`config.mk`:
```
export PLATFORM = ihp-sg13g2
export DESIGN_NAME = pipeline_hazard_ctrl_flat
export DESIGN_NICKNAME = d
export VERILOG_FILES = /design/src/rtl/pipeline_hazard_ctrl_if.sv /design/src/rtl/pipeline_hazard_ctrl.sv /design/src/flat_wrapper.sv
export SDC_FILE = /design/constraint.sdc
export NUM_CORES = 1
export LEC_CHECK = 0
export BUFFER_PORTS_ARGS = -buffer_cell sg13g2_buf_4
export CAP_MARGIN = 20
export CORE_MARGIN = 20
export CORE_UTILIZATION = 45
export CTS_CLUSTER_DIAMETER = 50
export CTS_CLUSTER_SIZE = 4
export DETAILED_ROUTE_END_ITERATION = 10
export GPL_TIMING_DRIVEN = 0
export PLACE_DENSITY = 0.74
export SLEW_MARGIN = 20
export SYNTH_ARGS = -nofsm -noshare
export SYNTH_HDL_FRONTEND = slang
export SYNTH_SLANG_ARGS = --single-unit
```
`constraint.sdc`:
```
create_clock -name clock -period 1.65 [get_ports clock]
set_input_delay 0.0825 -clock clock [delete_from_list [all_inputs] [get_ports clock]]
set_output_delay 0.0825 -clock clock [all_outputs]
set_load 0.02 [all_outputs]
```
`src/rtl/pipeline_hazard_ctrl_if.sv`:
```
// Hazard-controller bundle: hazard/request inputs from the pipeline stages and the
// per-register Write/clear, PC enable and status outputs back to the datapath.
interface pipeline_hazard_ctrl_if #(
  parameter int CNT_W = 16
);
  logic             load_use;
  logic             branch_taken;
  logic             mem_req;
  logic             mem_ready;
  logic             halt_req;
  logic             resume;

  logic             pc_write;
  logic             wr_if_id;
  logic             wr_id_ex;
  logic             wr_ex_mem;
  logic             wr_mem_wr;
  logic             clr_if_id;
  logic             clr_id_ex;
  logic             clr_ex_mem;
  logic             clr_mem_wr;
  logic [2:0]       state;
  logic             mem_error;
  logic [CNT_W-1:0] stall_count;

  modport master (
    output load_use, branch_taken, mem_req, mem_ready, halt_req, resume,
    input  pc_write, wr_if_id, wr_id_ex, wr_ex_mem, wr_mem_wr,
    input  clr_if_id, clr_id_ex, clr_ex_mem, clr_mem_wr,
    input  state, mem_error, stall_count
  );

  modport slave (
    input  load_use, branch_taken, mem_req, mem_ready, halt_req, resume,
    output pc_write, wr_if_id, wr_id_ex, wr_ex_mem, wr_mem_wr,
    output clr_if_id, clr_id_ex, clr_ex_mem, clr_mem_wr,
    output state, mem_error, stall_count
  );
endinterface

```
`src/rtl/pipeline_hazard_ctrl.sv`:
```
// Stall/flush sequencer for the 5-stage pipeline: load-use bubbles, branch flushes,
// data-memory waits with timeout, halt/drain, and a saturating stall-cycle counter.
module pipeline_hazard_ctrl #(
  parameter int MEM_TIMEOUT = 16,
  parameter int DRAIN_CYC   = 3,
  parameter int CNT_W       = 16
) (
  input  logic                   clock,
  input  logic                   clear_n,
  pipeline_hazard_ctrl_if.slave  bus
);

  typedef enum logic [2:0] {
    RUN        = 3'd0,
    LOAD_STALL = 3'd1,
    MEM_WAIT   = 3'd2,
    DRAIN      = 3'd3,
    HALT       = 3'd4,
    ERROR      = 3'd5
  } state_e;

  // wr/clr bit order: {if_id, id_ex, ex_mem, mem_wr}
  typedef struct packed {
    logic       pc_write;
    logic [3:0] wr;
    logic [3:0] clr;
  } ctrl_t;

  localparam int WAIT_W  = $clog2(MEM_TIMEOUT);
  localparam int DRAIN_W = $clog2(DRAIN_CYC + 1);

  localparam ctrl_t CTRL_RUN    = '{pc_write: 1'b1, wr: 4'b1111, clr: 4'b0000};
  localparam ctrl_t CTRL_FLUSH  = '{pc_write: 1'b1, wr: 4'b1111, clr: 4'b1100};
  localparam ctrl_t CTRL_BUBBLE = '{pc_write: 1'b0, wr: 4'b0111, clr: 4'b0100};
  localparam ctrl_t CTRL_DRAIN  = '{pc_write: 1'b0, wr: 4'b1111, clr: 4'b1000};
  localparam ctrl_t CTRL_FREEZE = '{pc_write: 1'b0, wr: 4'b0000, clr: 4'b0000};
  localparam ctrl_t CTRL_RESET  = '{pc_write: 1'b0, wr: 4'b0000, clr: 4'b1111};

  state_e             r_state;
  logic [WAIT_W-1:0]  r_wait_cnt;
  logic [DRAIN_W-1:0] r_drain_cnt;
  logic [CNT_W-1:0]   r_stall_count;
  logic               r_mem_error;

  state_e             w_next_state;
  logic [WAIT_W-1:0]  w_next_wait;
  logic [DRAIN_W-1:0] w_next_drain;
  ctrl_t              w_ctrl;
  ctrl_t              w_out;
  logic               w_mem_stall;
  logic               w_count_stall;

  assign w_mem_stall = bus.mem_req && !bus.mem_ready;

  // NOTE: every variable gets a default before the case so no path leaves it unassigned (no latches).
  always_comb begin
    w_next_state = r_state;
    w_next_wait  = r_wait_cnt;
    w_next_drain = r_drain_cnt;
    w_ctrl       = CTRL_RUN;

    case (r_state)
      RUN, LOAD_STALL: begin
        // LOAD_STALL is a single bubble: load_use and halt_req are not re-honoured there.
        w_next_state = RUN;
        if (w_mem_stall) begin
          w_ctrl       = CTRL_FREEZE;
          w_next_state = MEM_WAIT;
          w_next_wait  = WAIT_W'(1);
        end else if (bus.branch_taken) begin
          w_ctrl = CTRL_FLUSH;
        end else if (r_state == RUN && bus.load_use) begin
          w_ctrl       = CTRL_BUBBLE;
          w_next_state = LOAD_STALL;
        end else if (r_state == RUN && bus.halt_req) begin
          w_ctrl       = CTRL_DRAIN;
          w_next_state = DRAIN;
          w_next_drain = DRAIN_W'(1);
        end
      end

      MEM_WAIT: begin
        if (!bus.mem_ready) begin
          w_ctrl = CTRL_FREEZE;
          if (r_wait_cnt == WAIT_W'(MEM_TIMEOUT - 1)) begin
            w_next_state = ERROR;
          end else begin
            w_next_wait = r_wait_cnt + WAIT_W'(1);
          end
        end else begin
          w_next_state = RUN;
          if (bus.branch_taken) begin
            w_ctrl = CTRL_FLUSH;
          end else if (bus.load_use) begin
            w_ctrl       = CTRL_BUBBLE;
            w_next_state = LOAD_STALL;
          end
        end
      end

      DRAIN: begin
        if (w_mem_stall) begin
          w_ctrl = CTRL_FREEZE;
        end else begin
          w_ctrl = CTRL_DRAIN;
          if (r_drain_cnt == DRAIN_W'(DRAIN_CYC)) begin
            w_next_state = HALT;
          end else begin
            w_next_drain = r_drain_cnt + DRAIN_W'(1);
          end
        end
      end

      HALT: begin
        if (bus.resume) begin
          w_next_state = RUN;
        end else begin
          w_ctrl = CTRL_FREEZE;
        end
      end

      ERROR: w_ctrl = CTRL_FREEZE;

      default: w_next_state = RUN;
    endcase
  end

  assign w_out = clear_n ? w_ctrl : CTRL_RESET;

  assign w_count_stall = !w_ctrl.pc_write &&
                         (r_state inside {RUN, LOAD_STALL, MEM_WAIT, DRAIN});

  // NOTE: sequential state uses non-blocking assignments so all registers update from pre-edge values.
  always_ff @(posedge clock) begin
    if (!clear_n) begin
      r_state       <= RUN;
      r_wait_cnt    <= '0;
      r_drain_cnt   <= '0;
      r_stall_count <= '0;
      r_mem_error   <= 1'b0;
    end else begin
      r_state     <= w_next_state;
      r_wait_cnt  <= w_next_wait;
      r_drain_cnt <= w_next_drain;
      if (w_count_stall && (r_stall_count != {CNT_W{1'b1}})) begin
        r_stall_count <= r_stall_count + CNT_W'(1);
      end
      if (w_next_state == ERROR) begin
        r_mem_error <= 1'b1;
      end
    end
  end

  assign bus.pc_write    = w_out.pc_write;
  assign bus.wr_if_id    = w_out.wr[3];
  assign bus.wr_id_ex    = w_out.wr[2];
  assign bus.wr_ex_mem   = w_out.wr[1];
  assign bus.wr_mem_wr   = w_out.wr[0];
  assign bus.clr_if_id   = w_out.clr[3];
  assign bus.clr_id_ex   = w_out.clr[2];
  assign bus.clr_ex_mem  = w_out.clr[1];
  assign bus.clr_mem_wr  = w_out.clr[0];
  assign bus.state       = r_state;
  assign bus.mem_error   = r_mem_error;
  assign bus.stall_count = r_stall_count;

endmodule

```
`src/flat_wrapper.sv`:
```
// flat-port wrapper written by rule: the top's interface ports become plain ports
module pipeline_hazard_ctrl_flat 
#(
  parameter int MEM_TIMEOUT = 16,
  parameter int DRAIN_CYC   = 3,
  parameter int CNT_W       = 16
)
  (clock, clear_n, bus_load_use, bus_branch_taken, bus_mem_req, bus_mem_ready, bus_halt_req, bus_resume, bus_pc_write, bus_wr_if_id, bus_wr_id_ex, bus_wr_ex_mem, bus_wr_mem_wr, bus_clr_if_id, bus_clr_id_ex, bus_clr_ex_mem, bus_clr_mem_wr, bus_state, bus_mem_error, bus_stall_count);
  pipeline_hazard_ctrl_if #(.CNT_W(CNT_W)) bus_i ();
  input  logic clock;
  input  logic clear_n;
  input wire logic [$bits(bus_i.load_use)-1:0] bus_load_use;
  input wire logic [$bits(bus_i.branch_taken)-1:0] bus_branch_taken;
  input wire logic [$bits(bus_i.mem_req)-1:0] bus_mem_req;
  input wire logic [$bits(bus_i.mem_ready)-1:0] bus_mem_ready;
  input wire logic [$bits(bus_i.halt_req)-1:0] bus_halt_req;
  input wire logic [$bits(bus_i.resume)-1:0] bus_resume;
  output wire logic [$bits(bus_i.pc_write)-1:0] bus_pc_write;
  output wire logic [$bits(bus_i.wr_if_id)-1:0] bus_wr_if_id;
  output wire logic [$bits(bus_i.wr_id_ex)-1:0] bus_wr_id_ex;
  output wire logic [$bits(bus_i.wr_ex_mem)-1:0] bus_wr_ex_mem;
  output wire logic [$bits(bus_i.wr_mem_wr)-1:0] bus_wr_mem_wr;
  output wire logic [$bits(bus_i.clr_if_id)-1:0] bus_clr_if_id;
  output wire logic [$bits(bus_i.clr_id_ex)-1:0] bus_clr_id_ex;
  output wire logic [$bits(bus_i.clr_ex_mem)-1:0] bus_clr_ex_mem;
  output wire logic [$bits(bus_i.clr_mem_wr)-1:0] bus_clr_mem_wr;
  output wire logic [$bits(bus_i.state)-1:0] bus_state;
  output wire logic [$bits(bus_i.mem_error)-1:0] bus_mem_error;
  output wire logic [$bits(bus_i.stall_count)-1:0] bus_stall_count;
  assign bus_i.load_use = bus_load_use;
  assign bus_i.branch_taken = bus_branch_taken;
  assign bus_i.mem_req = bus_mem_req;
  assign bus_i.mem_ready = bus_mem_ready;
  assign bus_i.halt_req = bus_halt_req;
  assign bus_i.resume = bus_resume;
  assign bus_pc_write = bus_i.pc_write;
  assign bus_wr_if_id = bus_i.wr_if_id;
  assign bus_wr_id_ex = bus_i.wr_id_ex;
  assign bus_wr_ex_mem = bus_i.wr_ex_mem;
  assign bus_wr_mem_wr = bus_i.wr_mem_wr;
  assign bus_clr_if_id = bus_i.clr_if_id;
  assign bus_clr_id_ex = bus_i.clr_id_ex;
  assign bus_clr_ex_mem = bus_i.clr_ex_mem;
  assign bus_clr_mem_wr = bus_i.clr_mem_wr;
  assign bus_state = bus_i.state;
  assign bus_mem_error = bus_i.mem_error;
  assign bus_stall_count = bus_i.stall_count;
  pipeline_hazard_ctrl #(.MEM_TIMEOUT(MEM_TIMEOUT), .DRAIN_CYC(DRAIN_CYC), .CNT_W(CNT_W)) u_core (.clock(clock), .clear_n(clear_n), .bus(bus_i));
endmodule
```
`ihp-sg13g2_excerpts/config.mk`:
```
# Some lines of ihp-sg13g2/config.mk
# A value set with ?= is a default, which the design's own settings replace.
export DONT_USE_CELLS += \
sg13g2_lgcp_1 \
sg13g2_sighold \
sg13g2_slgcp_1 \
sg13g2_dfrbp_2
export IO_PLACER_V ?= Metal2
export IO_PLACER_H ?= Metal3
export MIN_ROUTING_LAYER    ?= Metal2
export MAX_ROUTING_LAYER    ?= Metal5
```
`ihp-sg13g2_excerpts/tech.lef`:
```
# Some lines of ihp-sg13g2/lef/sg13g2_tech.lef
LAYER Metal2
  TYPE ROUTING ;
  DIRECTION VERTICAL ;
  PITCH 0.48 ;
  WIDTH 0.20 ;
END Metal2
LAYER Metal3
  TYPE ROUTING ;
  DIRECTION HORIZONTAL ;
  PITCH 0.42 ;
  WIDTH 0.20 ;
END Metal3
LAYER Metal4
  TYPE ROUTING ;
  DIRECTION VERTICAL ;
  PITCH 0.48 ;
  WIDTH 0.20 ;
END Metal4
LAYER Metal5
  TYPE ROUTING ;
  DIRECTION HORIZONTAL ;
  PITCH 0.42 ;
  WIDTH 0.20 ;
END Metal5
# Some lines of ihp-sg13g2/lef/sg13g2_stdcell.lef
SITE CoreSite
  CLASS CORE ;
  SIZE 0.48 BY 3.78 ;
END CoreSite
```
`ihp-sg13g2_excerpts/setRC.tcl`:
```
# Some lines of ihp-sg13g2/setRC.tcl
# Resistance in kohm and capacitance in pF, per um of wire. Final timing uses extracted values instead.
set_layer_rc -layer Metal2 -resistance 2.53519E-03 -capacitance 1.69121E-04
set_layer_rc -layer Metal3 -resistance 1.54329E-03 -capacitance 1.82832E-04
set_layer_rc -layer Metal4 -resistance 6.31424E-04 -capacitance 1.66454E-04
set_layer_rc -layer Metal5 -resistance 6.84051E-04 -capacitance 8.57431E-05
set_wire_rc -signal -resistance 2.07259E-03 -capacitance 1.73072E-04
set_wire_rc -clock -resistance 2.48603E-03 -capacitance 1.44812E-04
```
`ihp-sg13g2_excerpts/cells.lib`:
```
/* An excerpt, not the whole library; the values are those that the flow read. Cells: for some kinds
   of gate, the type with the most total area after synthesis of the first run. It also covers part
   of the worst setup path after layout of the first run. Delay tables are given for some arcs of
   that path. Everything else is left out. */
/* ihp-sg13g2/lib/sg13g2_stdcell_typ_1p20V_25C.lib */
library (sg13g2_stdcell_typ_1p20V_25C) {
  delay_model : table_lookup;
  capacitive_load_unit (1,pf);
  leakage_power_unit : "1pW";
  time_unit : "1ns";
  voltage_unit : "1V";
  input_threshold_pct_fall : 50;
  input_threshold_pct_rise : 50;
  nom_temperature : 25;
  nom_voltage : 1.2;
  output_threshold_pct_fall : 50;
  output_threshold_pct_rise : 50;
  slew_lower_threshold_pct_fall : 20;
  slew_lower_threshold_pct_rise : 20;
  slew_upper_threshold_pct_fall : 80;
  slew_upper_threshold_pct_rise : 80;
  operating_conditions (sg13g2_stdcell_typ_1p20V_25C) {
    process : 1;
    temperature : 25;
    voltage : 1.2;
  }
  lu_table_template (TIMING_DELAY_7x7ds1) {
    variable_1 : input_net_transition;
    variable_2 : total_output_net_capacitance;
  }
  cell (sg13g2_a21oi_1) {
    area : 9.072;
    cell_leakage_power : 114.477;
    pin (Y) {
      direction : "output";
      function : "!((A1*A2)+B1)";
    }
    pin (A1) {
      direction : "input";
      capacitance : 0.00301392;
      rise_capacitance : 0.00298592;
      fall_capacitance : 0.00304192;
    }
    pin (A2) {
      direction : "input";
      capacitance : 0.00304949;
      rise_capacitance : 0.00309582;
      fall_capacitance : 0.00300316;
    }
    pin (B1) {
      direction : "input";
      capacitance : 0.00287829;
      rise_capacitance : 0.0029488;
      fall_capacitance : 0.00280779;
    }
  }
  cell (sg13g2_buf_2) {
    area : 9.072;
    pin (X) {
      direction : "output";
      function : "A";
      timing () {
        related_pin : "A";
        timing_sense : positive_unate;
        timing_type : combinational;
        cell_fall (TIMING_DELAY_7x7ds1) {
          index_1 ("0.0186, 0.0966, 0.174, 0.3294, 0.6408, 1.263, 2.5074");
          index_2 ("0.001, 0.0468, 0.078, 0.1296, 0.216, 0.36, 0.6");
          values ( \
            "0.0610477, 0.122568, 0.157706, 0.215185, 0.311077, 0.470558, 0.736255", \
            "0.0973287, 0.160149, 0.195372, 0.252816, 0.348678, 0.508213, 0.773823", \
            "0.121182, 0.185907, 0.221283, 0.278717, 0.374545, 0.533945, 0.799671", \
            "0.154834, 0.224317, 0.259635, 0.317004, 0.4127, 0.572011, 0.837483", \
            "0.200369, 0.278554, 0.314848, 0.371552, 0.466412, 0.625818, 0.890958", \
            "0.25536, 0.348347, 0.386094, 0.442896, 0.537948, 0.696205, 0.961124", \
            "0.323575, 0.436744, 0.478766, 0.539276, 0.635419, 0.794093, 1.05872" \
          );
        }
      }
    }
    pin (A) {
      direction : "input";
      capacitance : 0.00261926;
      rise_capacitance : 0.002663;
      fall_capacitance : 0.00257552;
    }
  }
  cell (sg13g2_dfrbpq_1) {
    area : 48.9888;
    cell_leakage_power : 510.516;
    pin (Q) {
      direction : "output";
      function : "IQ";
      timing () {
        related_pin : "CLK";
        timing_sense : non_unate;
        timing_type : rising_edge;
        cell_fall (TIMING_DELAY_7x7ds1) {
          index_1 ("0.0186, 0.0966, 0.174, 0.3294, 0.6408, 1.263, 2.5074");
          index_2 ("0.001, 0.0234, 0.039, 0.0648, 0.108, 0.18, 0.3");
          values ( \
            "0.154285, 0.209118, 0.243731, 0.300859, 0.396453, 0.555453, 0.820278", \
            "0.191894, 0.246853, 0.281603, 0.338701, 0.434144, 0.593605, 0.857955", \
            "0.217177, 0.272107, 0.306819, 0.363899, 0.459339, 0.618299, 0.883161", \
            "0.253708, 0.308658, 0.343414, 0.400468, 0.495945, 0.654813, 0.919667", \
            "0.304544, 0.359502, 0.394272, 0.451322, 0.546755, 0.705678, 0.97054", \
            "0.373717, 0.428682, 0.463415, 0.520528, 0.615938, 0.774976, 1.03977", \
            "0.460282, 0.51517, 0.549932, 0.607023, 0.702482, 0.861511, 1.12629" \
          );
        }
      }
    }
    pin (CLK) {
      direction : "input";
      capacitance : 0.00276968;
      rise_capacitance : 0.00296935;
      fall_capacitance : 0.00253673;
    }
    pin (D) {
      direction : "input";
      capacitance : 0.00141962;
      rise_capacitance : 0.00140953;
      fall_capacitance : 0.00142972;
    }
    pin (RESET_B) {
      direction : "input";
      capacitance : 0.00508666;
      rise_capacitance : 0.00509659;
      fall_capacitance : 0.00507838;
    }
    ff (IQ,IQN) {
      clear : "RESET_B'";
      clocked_on : "CLK";
      next_state : "D";
    }
  }
  cell (sg13g2_nor2_1) {
    area : 7.2576;
    cell_leakage_power : 82.9235;
    pin (Y) {
      direction : "output";
      function : "!(A+B)";
    }
    pin (A) {
      direction : "input";
      capacitance : 0.00304068;
      rise_capacitance : 0.00301218;
      fall_capacitance : 0.00306918;
    }
    pin (B) {
      direction : "input";
      capacitance : 0.00291906;
      rise_capacitance : 0.00299277;
      fall_capacitance : 0.00284534;
    }
  }
  cell (sg13g2_nor4_2) {
    area : 21.7728;
    pin (Y) {
      direction : "output";
      function : "!(A+B+C+D)";
      timing () {
        related_pin : "A";
        timing_sense : negative_unate;
        timing_type : combinational;
        cell_rise (TIMING_DELAY_7x7ds1) {
          index_1 ("0.0186, 0.0966, 0.174, 0.3294, 0.6408, 1.263, 2.5074");
          index_2 ("0.001, 0.0468, 0.078, 0.1296, 0.216, 0.36, 0.6");
          values ( \
            "0.111204, 0.386114, 0.570494, 0.875226, 1.38517, 2.23498, 3.65122", \
            "0.13666, 0.41212, 0.597162, 0.9026, 1.41326, 2.26325, 3.67965", \
            "0.153314, 0.431654, 0.616906, 0.92241, 1.43355, 2.28362, 3.69974", \
            "0.175937, 0.465974, 0.651832, 0.95763, 1.47227, 2.31937, 3.73643", \
            "0.202236, 0.523651, 0.715443, 1.02435, 1.53574, 2.3867, 3.80406", \
            "0.226634, 0.61119, 0.819002, 1.14323, 1.66535, 2.51877, 3.93516", \
            "0.251214, 0.738489, 0.981652, 1.3404, 1.89618, 2.77534, 4.20275" \
          );
        }
      }
    }
    pin (A) {
      direction : "input";
      capacitance : 0.00575888;
      rise_capacitance : 0.00569235;
      fall_capacitance : 0.0058254;
    }
    pin (B) {
      direction : "input";
      capacitance : 0.00571716;
      rise_capacitance : 0.00569981;
      fall_capacitance : 0.0057345;
    }
    pin (C) {
      direction : "input";
      capacitance : 0.00567206;
      rise_capacitance : 0.00570015;
      fall_capacitance : 0.00564397;
    }
    pin (D) {
      direction : "input";
      capacitance : 0.00553397;
      rise_capacitance : 0.00571868;
      fall_capacitance : 0.00534926;
    }
  }
  cell (sg13g2_o21ai_1) {
    area : 9.072;
    cell_leakage_power : 126.64;
    pin (Y) {
      direction : "output";
      function : "!((A1+A2)*B1)";
    }
    pin (A1) {
      direction : "input";
      capacitance : 0.00337155;
      rise_capacitance : 0.00346418;
      fall_capacitance : 0.00327892;
    }
    pin (A2) {
      direction : "input";
      capacitance : 0.0033406;
      rise_capacitance : 0.00352754;
      fall_capacitance : 0.00315366;
    }
    pin (B1) {
      direction : "input";
      capacitance : 0.00320963;
      rise_capacitance : 0.00329962;
      fall_capacitance : 0.00311964;
    }
  }
}
```
# == Word-level counts from Yosys, hierarchy flattened ==
# Index checks and enable logic that the tools add are counted.
# classes
reduce_logical,14
n_addsub,3
n_eq_ne,18
n_mux,34
# op_table
cell,n
9-bit two-way mux,9
9-bit case mux with 5 select lines,1
3-bit two-way mux,9
"16-bit by 1-bit adder with 16-bit output, second input constant",1
"16-bit != test, second input constant",1
3-bit case mux with 5 select lines,1
2-bit two-way mux,7
"2-bit != test, second input constant",7
4-bit two-way mux,3
"3-bit == test, second input constant",3
8-bit two-way mux,1
4-bit case mux with 2 select lines,1
7-bit AND reduction,1
"3-bit by 2-bit == test with 1-bit output, second input constant",2
1-bit logical AND,5
"4-bit by 1-bit adder with 4-bit output, second input constant",1
"4-bit == test, second input constant",1
"2-bit by 1-bit != test with 1-bit output, second input constant",2
2-bit case mux with 2 select lines,1
4-bit AND reduction,1
2-bit nonzero test,2
4-bit nonzero test,1
"3-bit by 1-bit == test with 1-bit output, second input constant",1
3-bit zero test,1
other kinds (5),6
# totals
regBits,26
word_cells,74
output_inout_bits,29
in_bits,8

# == Depth between registers and ports, before layout ==
# Gate-level depths: netlist of the first run.
# logic_depth
depth_word,10
mapped_depth,7
ltp_nobuf,5

# == Least setup slack after synthesis of the first run ==
# Ideal clock, no wire load.
# synth_path
path_type,reg-to-reg
from,"reg u_core.r_state[0], in the netlist u_core.bus.state[0]"
to,"reg u_core.r_stall_count[12], in the netlist u_core.bus.stall_count[12]"
setup_slack_ns,0.389
path_buffers,1
t_arrival_ns,1.122
required_ns,1.510
stages_incl_launch_ff,7
setup_ns,0.140
period_less_slack_ns,1.261
cell_sequence,dfrbpq_1 buf_8 nor2_2 a221oi_1 nor4_2 nand4_1 a221oi_1
# synth_between
elab_chain_cells,10
elab_cells_between_ends,18
classes_between,eq/ne: 5; mux: 5; reduce/logical: 8
# synth_lines
element,line_no,text
"start, declared",pipeline_hazard_ctrl.sv:39,state_e r_state;
"start signal, assigned",pipeline_hazard_ctrl.sv:142,r_state <= w_next_state;
3-bit zero test,n/a,
1-bit logical AND,pipeline_hazard_ctrl.sv:75,end else if (r_state == RUN && bus.halt_req) begin
9-bit two-way mux,pipeline_hazard_ctrl.sv:75,
9-bit two-way mux,pipeline_hazard_ctrl.sv:72,end else if (r_state == RUN && bus.load_use) begin
9-bit two-way mux,pipeline_hazard_ctrl.sv:70,end else if (bus.branch_taken) begin
9-bit two-way mux,pipeline_hazard_ctrl.sv:66,if (w_mem_stall) begin
9-bit case mux with 5 select lines,pipeline_hazard_ctrl.sv:62,case (r_state)
1-bit zero test,pipeline_hazard_ctrl.sv:130,assign w_count_stall = !w_ctrl.pc_write &&
1-bit logical AND *,pipeline_hazard_ctrl.sv:130,
1-bit logical AND *,pipeline_hazard_ctrl.sv:145,if (w_count_stall && (r_stall_count != {CNT_W{1'b1}})) begin
"end signal, assigned",pipeline_hazard_ctrl.sv:146,r_stall_count <= r_stall_count + CNT_W'(1);
"end, declared",pipeline_hazard_ctrl.sv:42,logic [CNT_W-1:0] r_stall_count;
# Mark *: on every way between the ends. The rest lies on a longest branch, timed or not.
# A chain may end at the register's enable or synchronous reset.

# == Worst setup path in the final report of the first run ==
# Ends and elaborated chain as after synthesis.

# == Use of the excerpt's cells after synthesis of the first run ==
# synth_cells_by_type
cell,n,area_um2
dfrbpq_1,26,1273.7
a21oi_1,21,190.5
o21ai_1,20,181.4
nor2_1,22,159.7
buf_2,3,27.2
nor4_2,1,21.8
types not in the excerpt (26),126,1244.5
all cells,219,3098.8

# == Cell delays on the worst setup path of the routed design of the first run ==
# Loads are pin plus wire capacitance. Wire resistance can move a delay away from a plain table lookup.
# layout_path_start
path_type,reg-to-reg
launch_clk_at_ns,0.1972
# layout_path_arcs
cell,arc,edges,input_wire_delay_ns,input_slew_ns,load_pF,cell_delay_ns
dfrbpq_1,CLK to Q,rise to fall,0.0000,0.0513,0.0141,0.2020
buf_8,A to X,fall to fall,0.0001,0.0514,0.0090,0.0815
buf_1,A to X,fall to fall,0.0001,0.0202,0.0371,0.1388
nor2_2,B to Y,fall to rise,0.0005,0.1198,0.0073,0.0792
a221oi_1,B2 to Y,rise to fall,0.0000,0.0632,0.0030,0.0761
buf_2,A to X,fall to fall,0.0000,0.0686,0.0277,0.1203
nor4_2,A to Y,fall to rise,0.0004,0.0550,0.0097,0.1752
buf_1,A to X,rise to rise,0.0002,0.1430,0.0342,0.1919
nand4_1,D to Y,rise to fall,0.0005,0.1452,0.0037,0.1421
a221oi_1,A2 to Y,fall to rise,0.0000,0.0938,0.0029,0.1646
# layout_path_end
t_arrival_ns,1.5709
required_ns,1.7084
setup_slack_ns,0.1376

==> summary.md, run 1 <==
| Metric | Value |
|---|---|
| Status | finished, final reports clean |
| IO Port Bufs | 34 |
| Worst Hold Class | in2reg |
| Antenna-violating nets left | 0 |
| Worst slack, placed | 0.06614 ns |
| Global router's overall resource usage | 6.105% |
| Area share of the largest cell type after synthesis | 41.10% |
| Synth cell types | 32 |
| Synth top cells by count | dfrbpq_1 (26), nor2_1 (22), a21oi_1 (21) |
| Final period utilization | 91.66% |
| Ys flop type | dfrbpq_1 |
| Busiest layer in global routing | Metal2 |
| Metal2 usage | 16.82% |
| Final Hold Viols | 0 |
| H-tree levels | 2 |
| Peak VDD IR | 3.495 mV |
| CP Capture Type | flop |
| Layout Skew | 0.006262 ns |
| Int Power | 1085 µW |
| Total grt overflow | 0 |
| Filler cell count | 373 |
| Yosys reg bits | 26 |
| Number of max-fanout violations in the final report | 0 |
| Crit-path cells | buf_8 -> buf_1 -> nor2_2 -> a221oi_1 -> buf_2 -> nor4_2 -> buf_1 -> nand4_1 -> a221oi_1 |
| Initial drt markers | 152 |
| Hold-fix buffers at CTS | 0 |
| Clk Latency, worst-skew pair | 0.20 ns |
| Worst rel slew slack | 88.57% |
| Syn Area/Cell | 14.15 µm² |
| Post-cts gate resize count | 0 |
| Grt Metal3 use | 8.653% |
| Slew Limit Fails | 0 |
| WL/cell | 21.79 µm |
| Cell count after synthesis | 219 |
| Vias post-DR | 1759 |
| Nets | 306 |
| Slowest CP cell | dfrbpq_1 |
| Leakage | 0.1816 µW |
| Crit path launch type | flop |
| F_max | 0.6612 GHz |
| Synthesized area | 3099 µm² |
| Largest area contributor in the netlist | dfrbpq_1 |
| Critical Path Max Stage Delay | 0.20 ns |
| Core box area | 6554 µm² |
| Routed wl Metal3 | 2700 µm |
| Remaining DRCs | 0 |
| P&R area growth vs syn | 27.58% |
| Seq/Total Area, Yosys | 41.10% |
| Detailed Place HPWL | 5225 µm |
| Number of antenna repair diodes | 0 |
| Yosys warning count | 1 |
| Grt Metal4 use | 0% |
| Die height | 123.0 µm |
| CTS Buffer Depth | 2 |
| Average vias per placed instance | 5.903 |
| Clock sinks | 26 |
| Die X-Extent | 123.0 µm |
| Switching power | 280.6 µW |
| Metal2 Routed Length | 3440 µm |
| RSZ-0062 raised after global routing | false |
| IO Pins | 37 |
| Compound-Gate Fraction of Synth Area | 17.09% |
| Row count | 21 |
| Crit Path Class | reg2reg |
| Largest cells by area after synthesis | dfrbpq_1 (41%), a21oi_1 (6.1%), o21ai_1 (5.9%) |
| Power Density | 345.5 nW/µm² |
| Period minus WS final | 1.512 ns |
| Clock power share | 18.9% |
| Final WL | 6492 µm |
| Slew @ Worst Pin | 0.2867 ns |
| Simple-Gate Fraction of Synth Area | 33.08% |
| Initial DRT Pass Iterations | 4 |
| Switching share of power | 20.54% |
| Initial antenna violation count | 0 |
| Tapcells | 0 |
| Layout cell share with drive strength beyond 1 | 16.11% |
| Combinational share of power | 15.9% |
| Worst Path Arrival | 1.57 ns |
| PnR worst setup slack | 0.1376 ns |
| Final setup violation count | 0 |
| Count leader, synth | dfrbpq_1 |
| Setup_tns | 0 ns |
| Largest family of logic cells by synthesized area | simple AND/OR/NAND/NOR gates |
| Clk slew on worst S/H paths | 0.05 ns |
| TritonCTS clock tree | done |
| XOR/XNOR Fraction of Synth Area | 0.4684% |
| Peak fanout along the critical path | 8 |
| Vias in the first global route | 1696 |
| Mux cell area share after synthesis | 1.171% |
| First-pass GRT wire length | 10720 µm |
| Largest net degree at the start of global routing | 9 |
| Max-cap violations | 0 |
| Clk Tree Root Cell | buf_4 |
| Post-CTS Setup Inserts | 0 |
| Metal4 wire len | 352 µm |
| Die area | 15130 µm² |
| Sequential Power Share | 65.2% |
| Worst Path Required | 1.71 ns |
| Initial Util | 47.29% |
| Placer congestion estimate | 0.5213 |
| CTS buffer count | 5 |
## worst max-delay path, delay by kind of cell, from the launching register on
family | cells | cell delay [ns]
buf+inv | 4 | 0.53
simple gates | 3 | 0.40
compound gates | 2 | 0.24
flops | 1 | 0.20
## logic make-up (layout without fill, tap and decap cells)
family | after synthesis | in the layout
xor+xnor | 1 | 1
mux | 2 | 2
flops | 26 | 26
buf+inv | 29 | 83
simple gates | 107 | 107
other cells | 1 | 26
compound gates | 53 | 53
## area by class of cell
type | instances | area, µm² | area share (%)
multi-input combinational | 163 | 1606 | 40.61
tie | 26 | 188.7 | 4.773
clock buffer | 5 | 72.58 | 1.836
sequential | 26 | 1274 | 32.22
buffer | 13 | 123.4 | 3.121
clock inverter | 2 | 10.89 | 0.2754
inverter | 16 | 88.91 | 2.249
timing repair buffer | 47 | 589.7 | 14.92
## registers in the layout, summed over array words and instances, names as in the netlist
signal                  count
u_core.bus.stall_count     16
u_core.r_wait_cnt           4
u_core.bus.state            3
u_core.r_drain_cnt          2
u_core.bus.mem_error        1
## routing by layer
metal / part of all wire, % / up-vias
Metal5: 0 / -
Metal2: 53 / 763
Metal1: - / 936
Metal3: 42 / 60
Metal4: 5.4 / 0
## path summary, 6_finish.rpt
path	from	end	slack, ns	depth (start not counted)
worst max-delay path	u_core.bus.state[0]$_SDFF_PN0_	u_core.bus.stall_count[12]$_SDFFE_PN0P_	0.14	9
worst min register to register	u_core.r_drain_cnt[1]$_SDFFE_PN0P_	u_core.r_drain_cnt[1]$_SDFFE_PN0P_	0.32	2
worst max register to register	u_core.bus.state[0]$_SDFF_PN0_	u_core.bus.stall_count[12]$_SDFFE_PN0P_	0.14	9
worst min-delay path	clear_n	u_core.r_wait_cnt[0]$_SDFFE_PN0P_	0.07	2
## layout by cell type, fill, tap and decap left out
master,netlist,routed
and4_1,4,4
dfrbpq_1,26,26
buf_1,8,20
or4_1,2,2
nand2_1,18,18
nor2b_1,5,5
tiehi,1,26
o21ai_1,20,20
nand4_1,9,9
nand3_1,6,6
nand3b_1,3,3
inv_1,15,17
inv_2,1,1
a21oi_1,21,21
or3_1,9,9
nor2_1,22,22
mux2_1,2,2
and3_1,4,4
buf_8,1,1
nor2_2,1,1
xnor2_1,1,1
buf_4,1,40
nor4_2,1,1
or2_1,2,2
buf_2,3,4
nor4_1,3,3
and2_1,4,4
a22oi_1,4,4
nand2b_1,3,3
a21o_1,1,1
a221oi_1,7,7
nor3_1,11,11
## power groups by stage
stage | clock [µW] | combinational, µW | sequential [µW]
4_1_cts | 268 | 214 | 890
2_1_floorplan | 0 | 123 | 907
3_5_place_dp | 0 | 213 | 903
6_report | 259 | 217 | 890
3_3_place_gp | 0 | 201 | 902
5_1_grt | 291 | 240 | 891
## stage by stage
stage	cells	hold WS (ns)	power, µW	area, µm²	util (%)
6_report	298	0.07179	1366	3954	60.33
5_1_grt	298	0.06803	1422	3954	60.33
4_1_cts	296	0.07007	1372	3937	60.08
3_5_place_dp	289	0.2812	1115	3854	58.80
3_3_place_gp	278	0.2967	1104	3774	57.59
2_1_floorplan	244	0.2791	1031	3280	-
Power figures use the tool's default switching activity.
==> run 2, diff against run 1 <==
- ABC_AREA: unset -> 1
- PLACE_DENSITY: 0.74 -> 0.75
==> run 2 against run 1 <==
Compared with the run above: register-to-register slack lost 0.06 ns; core utilization grew 4.9 points; critical path type unchanged; sequential power is essentially flat; maximum frequency shrank 4.0%; critical path depth grew 8; total power shrank 0.91%; global-route usage shrank 0.37 points; clock skew shrank 0.0021 ns; via count shrank 8.4%; routed wire length shrank 10%; synthesized area shrank 4.2%; critical endpoint is now u_core.bus.stall_count[7]$_SDFFE_PN0P_; highest routed layer unchanged; non-clock buffer count grew 10.
==> summary.md, run 2 <==
| Metric | Value |
|---|---|
| Status | finished, final reports clean |
| Vias post-DR | 1611 |
| Crit path launch type | flop |
| Final Hold Viols | 0 |
| F_max | 0.6345 GHz |
| Peak VDD IR | 2.964 mV |
| Row count | 20 |
| Clk Latency, worst-skew pair | 0.19 ns |
| Initial antenna violation count | 0 |
| Slew Limit Fails | 0 |
| Leading cell type in the layout, fill and taps excluded | buf_4 |
| Worst Path Arrival | 1.65 ns |
| Max reg flops | 16 |
| Combinational share of power | 15.1% |
| IO Port Bufs | 36 |
| Die height | 121.2 µm |
| Initial drt markers | 108 |
| Metal2 Routed Length | 3322 µm |
| Synth cell types | 25 |
| Syn Area/Cell | 13.03 µm² |
| Int Power | 1082 µW |
| PnR worst setup slack | 0.07390 ns |
| Layout cell share with drive strength beyond 1 | 20.19% |
| Clk slew on worst S/H paths | 0.05 ns |
| Leakage | 0.1487 µW |
| Clk Tree Root Cell | buf_4 |
| Switching power | 271.5 µW |
| CTS Buffer Depth | 2 |
| First-pass GRT wire length | 9583 µm |
| CP Buf/Inv Count | 10 |
| Peak fanout along the critical path | 3 |
| Synthesized area | 2970 µm² |
| Worst Hold Class | in2reg |
| Crit-path cells | nand2_2 -> nor3_2 -> nand4_1 -> buf_1 -> buf_1 -> buf_1 -> buf_1 -> buf_1 -> buf_1 -> buf_1 -> buf_1 -> buf_1 -> buf_1 -> xnor2_1 -> nand3_1 -> nand2_1 -> nor2b_1 |
| Dpl cell area | 3718 µm² |
| Critical Path Max Stage Delay | 0.20 ns |
| Remaining DRCs | 0 |
| IO Pins | 37 |
| Count leader, synth | nand2_1 |
| Most frequent cells in the layout | buf_4 (44), nand2_1 (35), inv_1 (34) |
| Switching share of power | 20.06% |
| P&R area growth vs syn | 33.78% |
| Sequential Power Share | 65.7% |
| Power Density | 340.6 nW/µm² |
| Core box area | 6096 µm² |
| Total grt overflow | 0 |
| Worst slack, placed | -0.05060 ns |
| Cell mode on critical path | buf_1 |
| Ys flop type | dfrbpq_1 |
| Die area | 14700 µm² |
| RSZ-0062 raised after global routing | true |
| Slew @ Worst Pin | 0.1915 ns |
| Min Hold Slack | 0.05077 ns |
| Nets | 330 |
| CP Capture Type | flop |
| Clock sinks | 26 |
| CTS buffer count | 5 |
| Number of antenna repair diodes | 0 |
| Layout Skew | 0.004212 ns |
| Seq/Total Area, Yosys | 42.88% |
| Average vias per placed instance | 5.003 |
| Finished Cell Area | 3974 µm² |
| Worst rel slew slack | 92.36% |
| Crit Path Class | reg2reg |
| Max-cap violations | 0 |
| Initial DRT Pass Iterations | 4 |
| Top delay family on crit path | buffers and inverters |
| WL/cell | 18.05 µm |
| Cell count after synthesis | 228 |
| Hold-fix buffers at CTS | 0 |
| Filler cell count | 350 |
| Initial Util | 48.72% |
| Slowest CP cell | dfrbpq_2 |
| Yosys warning count | 1 |
| TritonCTS clock tree | done |
| Routed wl Metal3 | 2398 µm |
| Number of max-fanout violations in the final report | 0 |
| Antenna-violating nets left | 0 |
| Detailed Place HPWL | 4561 µm |
| H-tree levels | 2 |
| Final setup violation count | 0 |
| Area share of the largest cell type after synthesis | 42.88% |
| Clock power share | 19.1% |
| Tapcells | 0 |
| Global router's overall resource usage | 5.738% |
| Placer congestion estimate | 0.5097 |
| Die X-Extent | 121.2 µm |
| Synth top cells by count | nand2_1 (35), inv_1 (33), a21oi_1 (30) |
| Period minus WS final | 1.576 ns |
| Final period utilization | 95.52% |
| Largest net degree at the start of global routing | 9 |
| Largest area contributor in the netlist | dfrbpq_1 |
| Yosys reg bits | 26 |
| Vias in the first global route | 1692 |
| Final WL | 5812 µm |
| Metal4 wire len | 92 µm |
| Worst Path Required | 1.73 ns |
| Largest cells by area after synthesis | dfrbpq_1 (43%), a21oi_1 (9.2%), nand2_1 (8.6%) |
run 2: power groups by stage:
stage | Clock, µW | Combinational, µW | Sequential [µW]
2_1_floorplan | 0 | 111 | 905
4_1_cts | 269 | 196 | 887
5_1_grt | 292 | 229 | 889
6_report | 259 | 205 | 889
3_5_place_dp | 0 | 195 | 901
3_3_place_gp | 0 | 190 | 900
run 2: kinds of logic after synthesis:
group           count (synthesis)  share of synthesized area, %
other cells                     1                        0.2444
compound gates                 39                         12.03
buf+inv                        41                         9.286
xor+xnor                        4                         1.955
flops                          26                         42.88
simple gates                  117                         33.60
run 2: metal layers:
layer	up-vias	share of wire, %	GRT usage, %
Metal5	-	0	0
Metal4	0	1.6	0
Metal3	20	41	8.873
Metal2	678	57	14.81
Metal1	913	-	-
run 2: worst register-to-register path, stage delays in order (launching register included):
cell      delay, ns
dfrbpq_2       0.20
nand2_2        0.07
nor3_2         0.13
nand4_1        0.14
buf_1          0.10
buf_1          0.07
buf_1          0.06
buf_1          0.06
buf_1          0.06
buf_1          0.06
buf_1          0.06
buf_1          0.06
buf_1          0.06
buf_1          0.07
xnor2_1        0.09
nand3_1        0.05
nand2_1        0.05
nor2b_1        0.06
run 2: cell type report:
| class | instances | area [µm²] | area share (%) |
|---|---|---|---|
| buffer | 8 | 96.16 | 2.420 |
| clock inverter | 2 | 10.89 | 0.2740 |
| tie | 26 | 188.7 | 4.749 |
| sequential | 26 | 1283 | 32.28 |
| multi-input combinational | 160 | 1424 | 35.84 |
| timing repair buffer | 62 | 716.7 | 18.04 |
| clock buffer | 5 | 72.58 | 1.826 |
| inverter | 33 | 181.4 | 4.566 |
run 2: worst paths after layout:
check | start | endpoint | slack (ns) | cells after the start
setup / recovery | u_core.bus.stall_count[1]$_SDFFE_PN0P_ | u_core.bus.stall_count[7]$_SDFFE_PN0P_ | 0.07 | 17
hold / removal | clear_n | u_core.bus.stall_count[5]$_SDFFE_PN0P_ | 0.05 | 3
setup reg to reg | u_core.bus.stall_count[1]$_SDFFE_PN0P_ | u_core.bus.stall_count[7]$_SDFFE_PN0P_ | 0.07 | 17
hold reg to reg | u_core.r_wait_cnt[2]$_SDFFE_PN0P_ | u_core.r_wait_cnt[2]$_SDFFE_PN0P_ | 0.30 | 2
run 2: through the flow:
stage | utilization (%) | TNS (ns) | instances | power, µW
after floorplan | - | 0 | 253 | 1016
after global placement | 60.27 | 0 | 289 | 1090
after detailed placement | 60.98 | -0.1907 | 295 | 1096
after CTS | 63.57 | 0 | 312 | 1352
after global routing | 65.18 | -0.05817 | 322 | 1410
final | 65.18 | 0 | 322 | 1353
run 2: repair_timing:
| action | 4_1_cts | 5_1_grt |
|---|---|---|
| endpoints found under the setup margin | 6 | 14 |
| pin swaps | 0 | 2 |
| setup buffers | 10 | 10 |
| gates resized for setup | 1 | 10 |
